<file path="src/rtl/bist_7x7_if.sv">
// bist_7x7_if: run control, stimulus and response bundle between the BIST engine and its environment
interface bist_7x7_if;
  logic       start;
  logic [6:0] rsp;
  logic [6:0] pat;
  logic       busy;
  logic       done;
  logic       pass;
  logic [6:0] sig;
  modport master (output start, rsp, input pat, busy, done, pass, sig);
  modport slave (input start, rsp, output pat, busy, done, pass, sig);
endinterface

</file>
<file path="src/rtl/bist_7x7.sv">
// bist_7x7: LFSR stimulus generator and MISR signature compactor for a 7-in/7-out combinational block
module bist_7x7 #(
  parameter int         N_PAT  = 127,
  parameter logic [6:0] SEED   = 7'h01,
  parameter logic [6:0] GOLDEN = 7'h00
) (
  input logic         ck,
  input logic         rst,
  bist_7x7_if.slave   bus
);
  typedef enum logic [1:0] {IDLE, RUN, FIN} state_t;
  localparam logic [6:0] LAST = 7'(N_PAT - 1);
  state_t     state;
  logic [6:0] pat, sig, cnt;
  logic       busy, done, pass;
  logic [6:0] pat_nxt, sig_nxt;
  logic       last;
  assign pat_nxt = {pat[5:0], pat[6] ^ pat[5]};
  assign sig_nxt = {sig[5:0], sig[6] ^ sig[5]} ^ bus.rsp;
  assign last    = cnt == LAST;
  always_ff @(posedge ck or posedge rst) begin
    if (rst) begin
      state <= IDLE;
      pat   <= '0;
      sig   <= '0;
      cnt   <= '0;
      busy  <= 1'b0;
      done  <= 1'b0;
      pass  <= 1'b0;
    end else begin
      case (state)
        RUN: begin
          sig <= sig_nxt;
          cnt <= cnt + 7'd1;
          pat <= last ? '0 : pat_nxt;
          if (last) begin
            state <= FIN;
            busy  <= 1'b0;
            done  <= 1'b1;
            pass  <= sig_nxt == GOLDEN;
          end
        end
        default: if (bus.start) begin
          state <= RUN;
          pat   <= SEED;
          sig   <= '0;
          cnt   <= '0;
          busy  <= 1'b1;
          done  <= 1'b0;
          pass  <= 1'b0;
        end
      endcase
    end
  end
  assign bus.pat  = pat;
  assign bus.sig  = sig;
  assign bus.busy = busy;
  assign bus.done = done;
  assign bus.pass = pass;
endmodule

</file>
<file path="src/flat_wrapper.sv">
// flat-port wrapper written by rule: the top's interface ports become plain ports
module bist_7x7_flat 
#(
  parameter int         N_PAT  = 127,
  parameter logic [6:0] SEED   = 7'h01,
  parameter logic [6:0] GOLDEN = 7'h00
)
  (ck, rst, bus_start, bus_rsp, bus_pat, bus_busy, bus_done, bus_pass, bus_sig);
  bist_7x7_if bus_i ();
  input logic ck;
  input logic rst;
  input wire logic [$bits(bus_i.start)-1:0] bus_start;
  input wire logic [$bits(bus_i.rsp)-1:0] bus_rsp;
  output wire logic [$bits(bus_i.pat)-1:0] bus_pat;
  output wire logic [$bits(bus_i.busy)-1:0] bus_busy;
  output wire logic [$bits(bus_i.done)-1:0] bus_done;
  output wire logic [$bits(bus_i.pass)-1:0] bus_pass;
  output wire logic [$bits(bus_i.sig)-1:0] bus_sig;
  assign bus_i.start = bus_start;
  assign bus_i.rsp = bus_rsp;
  assign bus_pat = bus_i.pat;
  assign bus_busy = bus_i.busy;
  assign bus_done = bus_i.done;
  assign bus_pass = bus_i.pass;
  assign bus_sig = bus_i.sig;
  bist_7x7 #(.N_PAT(N_PAT), .SEED(SEED), .GOLDEN(GOLDEN)) u_core (.ck(ck), .rst(rst), .bus(bus_i));
endmodule
</file>
<file path="config.mk">
export PLATFORM = asap7
export DESIGN_NAME = bist_7x7_flat
export DESIGN_NICKNAME = d
export VERILOG_FILES = /design/src/rtl/bist_7x7_if.sv /design/src/rtl/bist_7x7.sv /design/src/flat_wrapper.sv
export SDC_FILE = /design/constraint.sdc
export NUM_CORES = 1
export LEC_CHECK = 0
export ABC_AREA = 1
export BUFFER_PORTS_ARGS = -buffer_cell BUFx2_ASAP7_75t_R
export CORE_MARGIN = 1.5
export CORE_UTILIZATION = 25
export CORNER = BC
export DETAILED_ROUTE_END_ITERATION = 8
export PLACE_DENSITY = 0.54
export SYNTH_ARGS = -nofsm -noshare
export SYNTH_HDL_FRONTEND = slang
export SYNTH_SLANG_ARGS = --single-unit
</file>
<file path="constraint.sdc">
# times in ps, capacitances in fF
create_clock -name ck -period 165 [get_ports ck]
set_input_delay 41.25 -clock ck [delete_from_list [all_inputs] [get_ports ck]]
set_output_delay 41.25 -clock ck [all_outputs]
set_load 1 [all_outputs]
</file>
### Yosys cells after proc, flatten, opt, wreduce, memory -nomap -nowiden

Index checks and enable logic that the tools add are counted.

* bitwise gates (word level): 3
* multiplexer cells: 17
* reductions and logical operators: 3
* $add $sub $neg: 1
* equal/unequal tests: 3

Operator list (count)
* 2-to-1 mux 7 bit: 6
* 2-to-1 mux 1 bit: 8
* adder 7 x 1 -> 7 bit (second input constant): 1
* == test 7 bit (second input constant): 1
* zero test 7 bit: 1
* bitwise XOR 7 bit: 1
* 2-to-1 mux 2 bit: 3
* == test 2 x 1 -> 1 bit (second input constant): 1
* inequality test 2 x 1 -> 1 bit (second input constant): 1
* AND reduction 2 bit: 1
* nonzero test 2 bit: 1
* bitwise XOR 1 bit: 2

* output and inout bits: 17
* input bits: 10
* flip-flop bits (word level): 26
* logic and storage cells: 34

### Logic depth before layout (Yosys ltp)

Gate-level depths: netlist of run 1.

* depth in word-level cells: 5
* gate-level depth with buffers: 7
* gate-level depth less buffers: 6

### Worst setup path after synthesis of run 1

Ideal clock, no wire load.

* path kind: register to register
* start: register, netlist name u_core.bus.done
* end: register u_core.state[0]
* period minus slack after synthesis: 160.9 ps
* path buffers: 1
* required time: 149.6 ps
* library setup time: 15.4 ps
* stages on the path, launching flop included: 7
* arrival: 145.5 ps
* setup slack: 4.1 ps
* cell sequence: DFFASRHQNx1 INVx4 NOR2x2 BUFx6f OAI21x1 AND2x4 OAI21x1

RTL lines
* end signal: assignment: line bist_7x7.sv:23 `state <= IDLE;`
* end signal: assignment: line bist_7x7.sv:37 `state <= FIN;`
* end signal: assignment: line bist_7x7.sv:44 `state <= RUN;`
* end: declaration: line bist_7x7.sv:13 `state_t state;`

### Final worst setup path of run 1

* start: register u_core.state[0]
* end: register u_core.pat[5] (netlist: u_core.bus.pat[5])

* word-level cells in the longest chain between the ends: 2
* elaborated cells between the ends (all ways): 3
* classes of those cells: eq/ne (1); mux (1); reduce/logical (1)

RTL lines
* == test 2 x 1 -> 1 bit *: line bist_7x7.sv:31 `case (state)`
* 2-to-1 mux 7 bit / nonzero test 2 bit (equally long branches)
* end signal: assignment: line bist_7x7.sv:35 `pat <= last ? '0 : pat_nxt;`
* end: declaration: line bist_7x7.sv:14 `logic [6:0] pat, sig, cnt;`

Mark *: on every way between the ends. The rest lies on a longest branch, timed or not.
A chain may end at the register's enable or synchronous reset.

==> flow_summary.yaml, run 1 <==
run_status:
  status: "complete, no violations"
timing:
  fin_skew_ps: 2.79
  maxSlewViolCount: 0
  fin_crit_sh_pct: 96.8
  tightest_slew_ps: 73.8
  slew_headroom_pct: 76.9
  max_freq_mhz: 6260
  hold_violations: 0
  worst_slack_ps: 5.31
  finalSetupViolCount: 0
  rsz0062_at_grt: "yes"
  period_needed_ps: 160
synth:
  synth_area_per_cell_um2: 0.155
  synth_cells: 120
  synth_common_cells: "INVx1 (25), DFFASRHQNx1 (24), OAI22x1 (12), NOR2x1 (9), NAND2x1 (8)"
  synthTopCellsByArea: "DFFASRHQNx1 (49%), OAI22x1 (9.4%), XOR2x2 (6.0%), INVx1 (5.9%), NOR2x1 (4.2%)"
  synthFlopType: "DFFASRHQNx1"
  synth_top_cell_area_share_pct: 49.0
  synth.most_common_cell: "INVx1"
  syn_area_um2: 18.6
  synth_top_area_cell: "DFFASRHQNx1"
  ys_ff_latch: 24
  synth-async-reset-ratio_pct: 100
  ys_seq_area_share_pct: 49.0
  yosysWarnings: 1
  synth.distinct_cells: 25
placement:
  placed_cells_incl_taps: 236
  gp_congestion: 0.501
  place_ws_ps: 6.85
  hpwlAfterDp_um: 282
  port_buffers: 26
drt:
  wl_um: 345
  vias_per_cell: 5.07
  drc: 0
  wl_per_cell_um: 1.39
  drt_first_pass_iters: 2
  final_antenna_net_count: 0
  drt_iter0_markers: 10
  num_vias: 1258
worst_setup_path:
  crit_top_cell: "BUFx3"
  path_class: "reg2reg"
  rrSetupSlack_ps: 5
  crit_family: "buffers and inverters"
  cp_max_fo: 6
  path_cells: "BUFx3, NOR2x2, NOR2x1, INVx1, BUFx3, OAI22x1"
  arrival_ps: 184
  crit_buf_inv: 3
  crit_path_end_kind: "flip-flop"
  required_ps: 189
  max_stage_delay_ps: 48
  crit_path_top_delay_cell: "DFFASRHQNx1"
  cp-start-kind: "flip-flop"
power_and_ir_drop:
  p_leak_nw: 10.9
  powerDensity_nw_per_um2: 41700
  ir_drop_mv: 6.29
cts:
  postCtsResizedCells: 0
  cts_tree: "done"
  clockBufferDepth: 2
  clock-root-buffer: "BUFx2"
  clkLatencyLatePin_ps: 37
  cts_sinks: 24
  cts.reportedPaths.clkPinSlew_ps: 30
  htreeDepth: 1
  numCtsBuffers: 3
finish:
  diodes: 0
  area_delta_synth_final_pct: 33.2
  nets: 197
  fillers: 394
  drive_gt1_share_pct: 33.9
  regArea_um2: 9.10
  final_cells: 248
  multiInputGateArea_um2: 7.92
floorplan:
  initial_utilization_pct: 25.8
  core_um2: 71.9
  dieWidth_um: 11.6
  rows: 31
  io_pins: 27
  dieArea_um2: 135
  fp.dieH_um: 11.6
grt:
  grt_usage_pct: 3.17
  grt_pass1_wl_um: 557
  grt_max_degree: 15
  overflow: 0
  first_global_vias: 1176
job:
  drv_cap: 0
worst_hold_path:
  hold_class: "in2async"
## where the power goes
group | switching (W) | total, W | leakage (nW) | internal [W]
Clock | 0.0000705 | 0.0000990 | 0.179 | 0.0000285
Sequential | 0.0000781 | 0.000367 | 2.58 | 0.000289
Combinational | 0.000278 | 0.000564 | 8.15 | 0.000286
## area by class of cell
| cell class | count | share of cell area [%] |
|---|---|---|
| Tap cell | 62 | 7.31 |
| Timing Repair Buffer | 41 | 13.4 |
| Clock inverter | 1 | 0.295 |
| Inverter | 27 | 5.01 |
| Multi-Input combinational cell | 66 | 32.0 |
| Sequential cell | 24 | 36.8 |
| Clock buffer | 3 | 0.884 |
| Tie cell | 24 | 4.25 |
## through the flow
stage / hold WS [ps] / instance area [um2] / TNS (ps) / total power [W] / utilization [%]
2_1_floorplan: 38.9 / 19.6 / 0 / 0.000765 / -
3_3_place_gp: 42.1 / 23.7 / 0 / 0.000904 / 33.0
3_5_place_dp: 42.1 / 23.7 / 0 / 0.000903 / 33.0
4_1_cts: 14.0 / 24.3 / 0 / 0.00102 / 33.8
5_1_grt: 13.6 / 24.7 / -0.192 / 0.00108 / 34.4
6_report: 14.3 / 24.7 / 0 / 0.00103 / 34.4
## repair_timing
action | 4_1_cts | 5_1_grt
hold buffers | 0 | 0
setup buffers | 3 | 5
setup endpoints to repair | 2 | 10
## placed cells by master (no fill, tap or decap)
cell type,instances
AND3x1,2
TIEHIx1,24
NAND3x1,2
AND2x2,2
OAI21x1,4
INVx1,25
XNOR2x2,2
BUFx6f,2
NOR2x1,9
XOR2x2,7
OA21x2,1
AO22x1,1
INVx2,1
NOR2x2,2
AO21x1,7
INVx4,1
AOI21x1,3
DFFASRHQNx1,24
AO32x1,1
BUFx3,13
AND2x4,1
BUFx2,29
OAI22x1,12
NAND2x1,8
AOI22x1,1
INVx3,1
AND3x4,1
## logic make-up (layout without fill, tap and decap cells)
kind of cell              count (synthesis)  in the layout  share of synthesized area, %
buffers and inverters                    29             72                          8.09
AOI/OAI and AO/OA                        30             30                          19.8
other                                     1             24                         0.236
and+or+nand+nor                          27             27                          15.1
xor gates and xnor gates                  9              9                          7.78
DFF                                      24             24                          49.0
## path summary, 6_finish.rpt
kind                                        start                end  cells after the start
worst max register to register    u_core.state[0]  u_core.bus.pat[5]                      6
min in group ck                        bus_rsp[6]  u_core.bus.sig[6]                      3
worst min-delay path                          rst      u_core.cnt[6]                      2
max in group asynchronous                     rst  u_core.bus.sig[0]                      3
worst min register to register  u_core.bus.pat[0]  u_core.bus.pat[1]                      1
worst max-delay path              u_core.state[0]  u_core.bus.pat[5]                      6
## routing by layer
layer	GRT usage, %	wire length (um)	vias to the layer above
M1	-	-	488
M2	7.33	150	706
M3	5.70	156	46
M4	1.44	24	18
M5	1.12	14	0
M6	0	0	0
M7	0	0	-
## registers in the layout, summed over array words and instances, names as in the netlist
name	cells
u_core.bus.pat	7
u_core.bus.sig	7
u_core.cnt	7
u_core.bus.done	1
u_core.bus.pass	1
u_core.state	1
No activity file was read; power rests on OpenSTA's default activity.
==> inputs of run 2 (changes only) <==
- RECOVER_POWER: not set -> 100
==> run 2 against run 1 <==
Against the previous run:
- critical path depth did not move
- non-clock buffer count unchanged
- sequential power is essentially flat
- final area fell by 0.29%
- first-iteration DRC count down 10%
- via count unchanged
- global-route usage unchanged
- worst hold slack lost 1.2 ps
- maximum frequency barely moved
- final cell count did not move
- largest cell class unchanged
==> flow_summary.yaml, run 2 (synthesis gave the netlist of run 1 again) <==
worst_setup_path:
  reg2reg_depth: 6
  crit_path_end_kind: "flip-flop"
  cp-start-kind: "flip-flop"
  cp_max_fo: 6
  required_ps: 189
  timing.rr.end: "u_core.bus.pat[5]"
  reg2reg_from: "u_core.state[0]"
  arrival_ps: 184
  path_class: "reg2reg"
  rrSetupSlack_ps: 5
timing:
  fin_crit_sh_pct: 96.8
  finalSetupViolCount: 0
  hold_violations: 0
  maxSlewViolCount: 0
  rsz0062_at_grt: "yes"
  fin_skew_ps: 2.79
  max_freq_mhz: 6260
  slew_headroom_pct: 78.4
  hold_ws_ps: 13.1
  period_needed_ps: 160
  tightest_slew_ps: 69.1
  tns_ps: 0
grt:
  use_m4_pct: 1.44
  grt_pass1_wl_um: 557
  first_global_vias: 1176
  use_m2_pct: 7.33
  grt_max_degree: 15
  grt_util_m3_pct: 5.70
  top_usage_layer: "M2"
  grt_usage_pct: 3.17
  overflow: 0
floorplan:
  io_pins: 27
  initial_utilization_pct: 25.8
  rows: 31
  dieWidth_um: 11.6
  core_um2: 71.9
  dieArea_um2: 135
  fp.dieH_um: 11.6
power_and_ir_drop:
  powerDensity_nw_per_um2: 41800
  p_leak_nw: 10.8
  ir_drop_mv: 6.29
drt:
  vias_per_cell: 5.07
  drc: 0
  dr_wl_m4_um: 24
  final_antenna_net_count: 0
  wl_per_cell_um: 1.40
  num_vias: 1258
  dr_wl_m3_um: 156
  wl_m2_um: 150
  drt_iter0_markers: 9
  wl_um: 346
  drt_first_pass_iters: 2
cts:
  cts_sinks: 24
  clock-root-buffer: "BUFx2"
  cts.reportedPaths.clkPinSlew_ps: 30
  htreeDepth: 1
  postCtsResizedCells: 0
  clockBufferDepth: 2
  clkLatencyLatePin_ps: 37
  numCtsBuffers: 3
  cts_tree: "done"
finish:
  area_delta_synth_final_pct: 32.8
  final_common_cell: "BUFx2"
  largestRegisters: "u_core.bus.pat: 7 flops, u_core.bus.sig: 7 flops, u_core.cnt: 7 flops"
  fillers: 395
  multiInputGateArea_um2: 7.92
  nets: 197
  final_cell_mix: "BUFx2 (30), INVx1 (25), DFFASRHQNx1 (24), TIEHIx1 (24), BUFx3 (13)"
  diodes: 0
  regArea_um2: 9.10
  drive_gt1_share_pct: 33.9
placement:
  port_buffers: 26
  hpwlAfterDp_um: 282
  gp_congestion: 0.501
worst_hold_path:
  hold_class: "in2async"
run_status:
  status: "complete, no violations"
job:
  drv_cap: 0
run 2: how the worst max path moves through the flow:
stage          slack, ps                end         startpoint
2_1_floorplan          4    u_core.state[0]    u_core.bus.done
3_3_place_gp           9      u_core.cnt[6]    u_core.bus.done
3_5_place_dp           7  u_core.bus.pat[4]    u_core.bus.done
4_1_cts              0.6         bus_pat[5]  u_core.bus.pat[5]
5_1_grt             -0.2           bus_busy    u_core.state[0]
6_report               5  u_core.bus.pat[5]    u_core.state[0]
run 2: repair_timing:
item                       CTS  global route
cloned                       0             0
hold buffers                 0             0
setup endpoints to repair    2            10
setup buffers                3             5
pin swaps                    0             0
run 2: power breakdown:
part	leakage [nW]	internal [W]	switching, W
registers	2.58	0.000289	0.0000781
logic	8.06	0.000285	0.000278
clock network	0.179	0.0000285	0.0000705
run 2: final cells by class:
class | instances | share of cell area [%]
flip-flops and latches | 24 | 36.9
clock buffers | 3 | 0.887
repair buffers | 41 | 13.2
tie cells | 24 | 4.26
inverters | 27 | 5.03
clock inverters | 1 | 0.296
multi-input cells | 66 | 32.1
well taps | 62 | 7.33
run 2: routing by layer:
metal,vias up,part of all wire (%)
M2,706,43
M6,0,0
M1,488,-
M5,0,4.0
M4,18,6.9
M3,46,45
M7,-,0
run 2: worst max-delay path, cell delays in order (launching register included):
cell	delay [ps]
DFFASRHQNx1	48
BUFx3	18
NOR2x2	11
NOR2x1	14
INVx1	17
BUFx3	24
OAI22x1	13
run 2: per-stage QoR:
stage	total power (W)	util, %	std cells	worst slack (ps)	instance area (um2)
final	0.00103	34.3	248	5.31	24.7
after global routing	0.00108	34.3	248	-0.192	24.7
after CTS	0.00102	33.8	243	0.623	24.3
after detailed placement	0.000903	33.0	236	6.85	23.7
after global placement	0.000904	33.0	236	8.83	23.7
after floorplan	0.000765	-	143	4.10	19.6
==> inputs of run 3 (changes only) <==
- SETUP_SLACK_MARGIN: not set -> 30.0
==> run 3 against run 2 <==
Against the previous run:
- core utilization rose by 3.2 points
- die area did not move
- count of clock-buffer cells in the layout did not move
- clock skew rose by 1.3 ps
- final cell count rose by 8.5%
- largest power group unchanged
==> flow_summary.yaml, run 3 (synthesis gave the netlist of run 1 again) <==
timing:
  rsz0062_at_grt: "yes"
  hold_violations: 0
  period_needed_ps: 158
  finalSetupViolCount: 0
  tns_ps: 0
  tightest_slew_ps: 81.0
  max_freq_mhz: 6330
  hold_ws_ps: 22.3
  slew_headroom_pct: 74.7
  fin_skew_ps: 4.07
  fin_crit_sh_pct: 95.7
  maxSlewViolCount: 0
job:
  drv_cap: 0
drt:
  vias_per_cell: 4.94
  wl_um: 368
  drt_first_pass_iters: 2
  wl_per_cell_um: 1.37
  final_antenna_net_count: 0
  drt_iter0_markers: 24
  drc: 0
  num_vias: 1330
worst_setup_path:
  path_class: "reg2out"
  cp-start-kind: "flip-flop"
  max_stage_delay_ps: 55
  crit_path_top_delay_cell: "DFFASRHQNx1"
  path_cells: "INVx4, BUFx6f"
  required_ps: 124
  arrival_ps: 117
  crit_family: "flip-flops"
  crit_path_end_kind: "primary output"
  crit_buf_inv: 2
  cp_max_fo: 3
finish:
  fillers: 392
  nets: 218
  final_cell_mix: "BUFx2 (30), BUFx3 (30), DFFASRHQNx1 (24), TIEHIx1 (24), INVx1 (23)"
  final_cells: 269
  final_util_pct: 37.5
  diodes: 0
  drive_gt1_share_pct: 43.0
  largestRegisters: "u_core.bus.pat: 7 flops, u_core.bus.sig: 7 flops, u_core.cnt: 7 flops"
  area_delta_synth_final_pct: 45.1
  final_area_um2: 26.9
cts:
  cts.reportedPaths.clkPinSlew_ps: 34
  cts_hold_buf: 0
  clkLatencyLatePin_ps: 38
  numCtsBuffers: 3
  cts_sinks: 24
  clock-root-buffer: "BUFx2"
  clockBufferDepth: 2
  cts_tree: "done"
  htreeDepth: 1
placement:
  placed_cells_incl_taps: 237
  placed_area_um2: 23.8
  hpwlAfterDp_um: 273
  port_buffers: 26
  gp_congestion: 0.514
run_status:
  status: "complete, no violations"
grt:
  first_global_vias: 1298
  grt_usage_pct: 3.45
  overflow: 0
  grt_pass1_wl_um: 607
  grt_max_degree: 25
power_and_ir_drop:
  powerDensity_nw_per_um2: 43000
  ir_drop_mv: 7.90
  p_leak_nw: 13.4
worst_hold_path:
  hold_class: "in2reg"
floorplan:
  fp.dieH_um: 11.6
  rows: 31
  dieWidth_um: 11.6
  core_um2: 71.9
  initial_utilization_pct: 25.8
  dieArea_um2: 135
  io_pins: 27
-- run 3: final cells by class --
class	instances	area (um2)	share of cell area (%)
Sequential cell	24	9.10	33.8
Multi-Input combinational cell	66	8.05	29.9
Timing Repair Buffer	62	5.32	19.8
Tap cell	62	1.81	6.71
Inverter	27	1.31	4.87
Tie cell	24	1.05	3.90
Clock buffer	3	0.219	0.812
Clock inverter	1	0.0729	0.271
-- run 3: final timing paths --
path	slack [ps]	start	cells after the start	endpoint
setup / recovery	7	u_core.bus.done	2	bus_done
hold / removal	22	bus_rsp[6]	3	u_core.bus.sig[6]
setup reg to reg	9	u_core.state[0]	6	u_core.bus.pat[5]
hold reg to reg	50	u_core.bus.pat[0]	2	u_core.bus.pat[1]
max in group asynchronous	118	rst	3	u_core.bus.done
min in group asynchronous	28	rst	3	u_core.bus.sig[0]
-- run 3: timing repair --
action	4_1_cts	5_1_grt
gates cloned	0	0
setup endpoints to repair	38	40
pin swaps	5	2
setup buffers	21	7
resized for setup	33	2
-- run 3: worst reg2reg max path: stages (launching register included) --
cell and delay [ps]:
DFFASRHQNx1 46, BUFx2 20, NOR2x2 14, BUFx2 19, OAI21x1 14, BUFx6f 20
OAI22x1 10
-- run 3: report_power, final --
group	internal [W]	switching, W
sequential	0.000289	0.0000514
combinational	0.000382	0.000337
clock	0.0000285	0.0000708
total	0.000700	0.000459
-- run 3: per-layer routing --
layer	part of all wire, %	wire, um	GRT usage, %	vias up
M1	-	-	-	530
M2	42	156	7.99	731
M3	47	173	6.49	56
M4	6.8	25	1.41	13
M5	3.3	12	0.940	0
M6	0	0	0	0
M7	0	0	0	-
-- run 3: stage by stage --
step	total power, W	worst slack (ps)
after floorplan	0.000768	5.89
after global placement	0.000903	10.7
after detailed placement	0.000903	9.44
after CTS	0.00119	4.89
after global routing	0.00121	3.68
final	0.00116	7.02
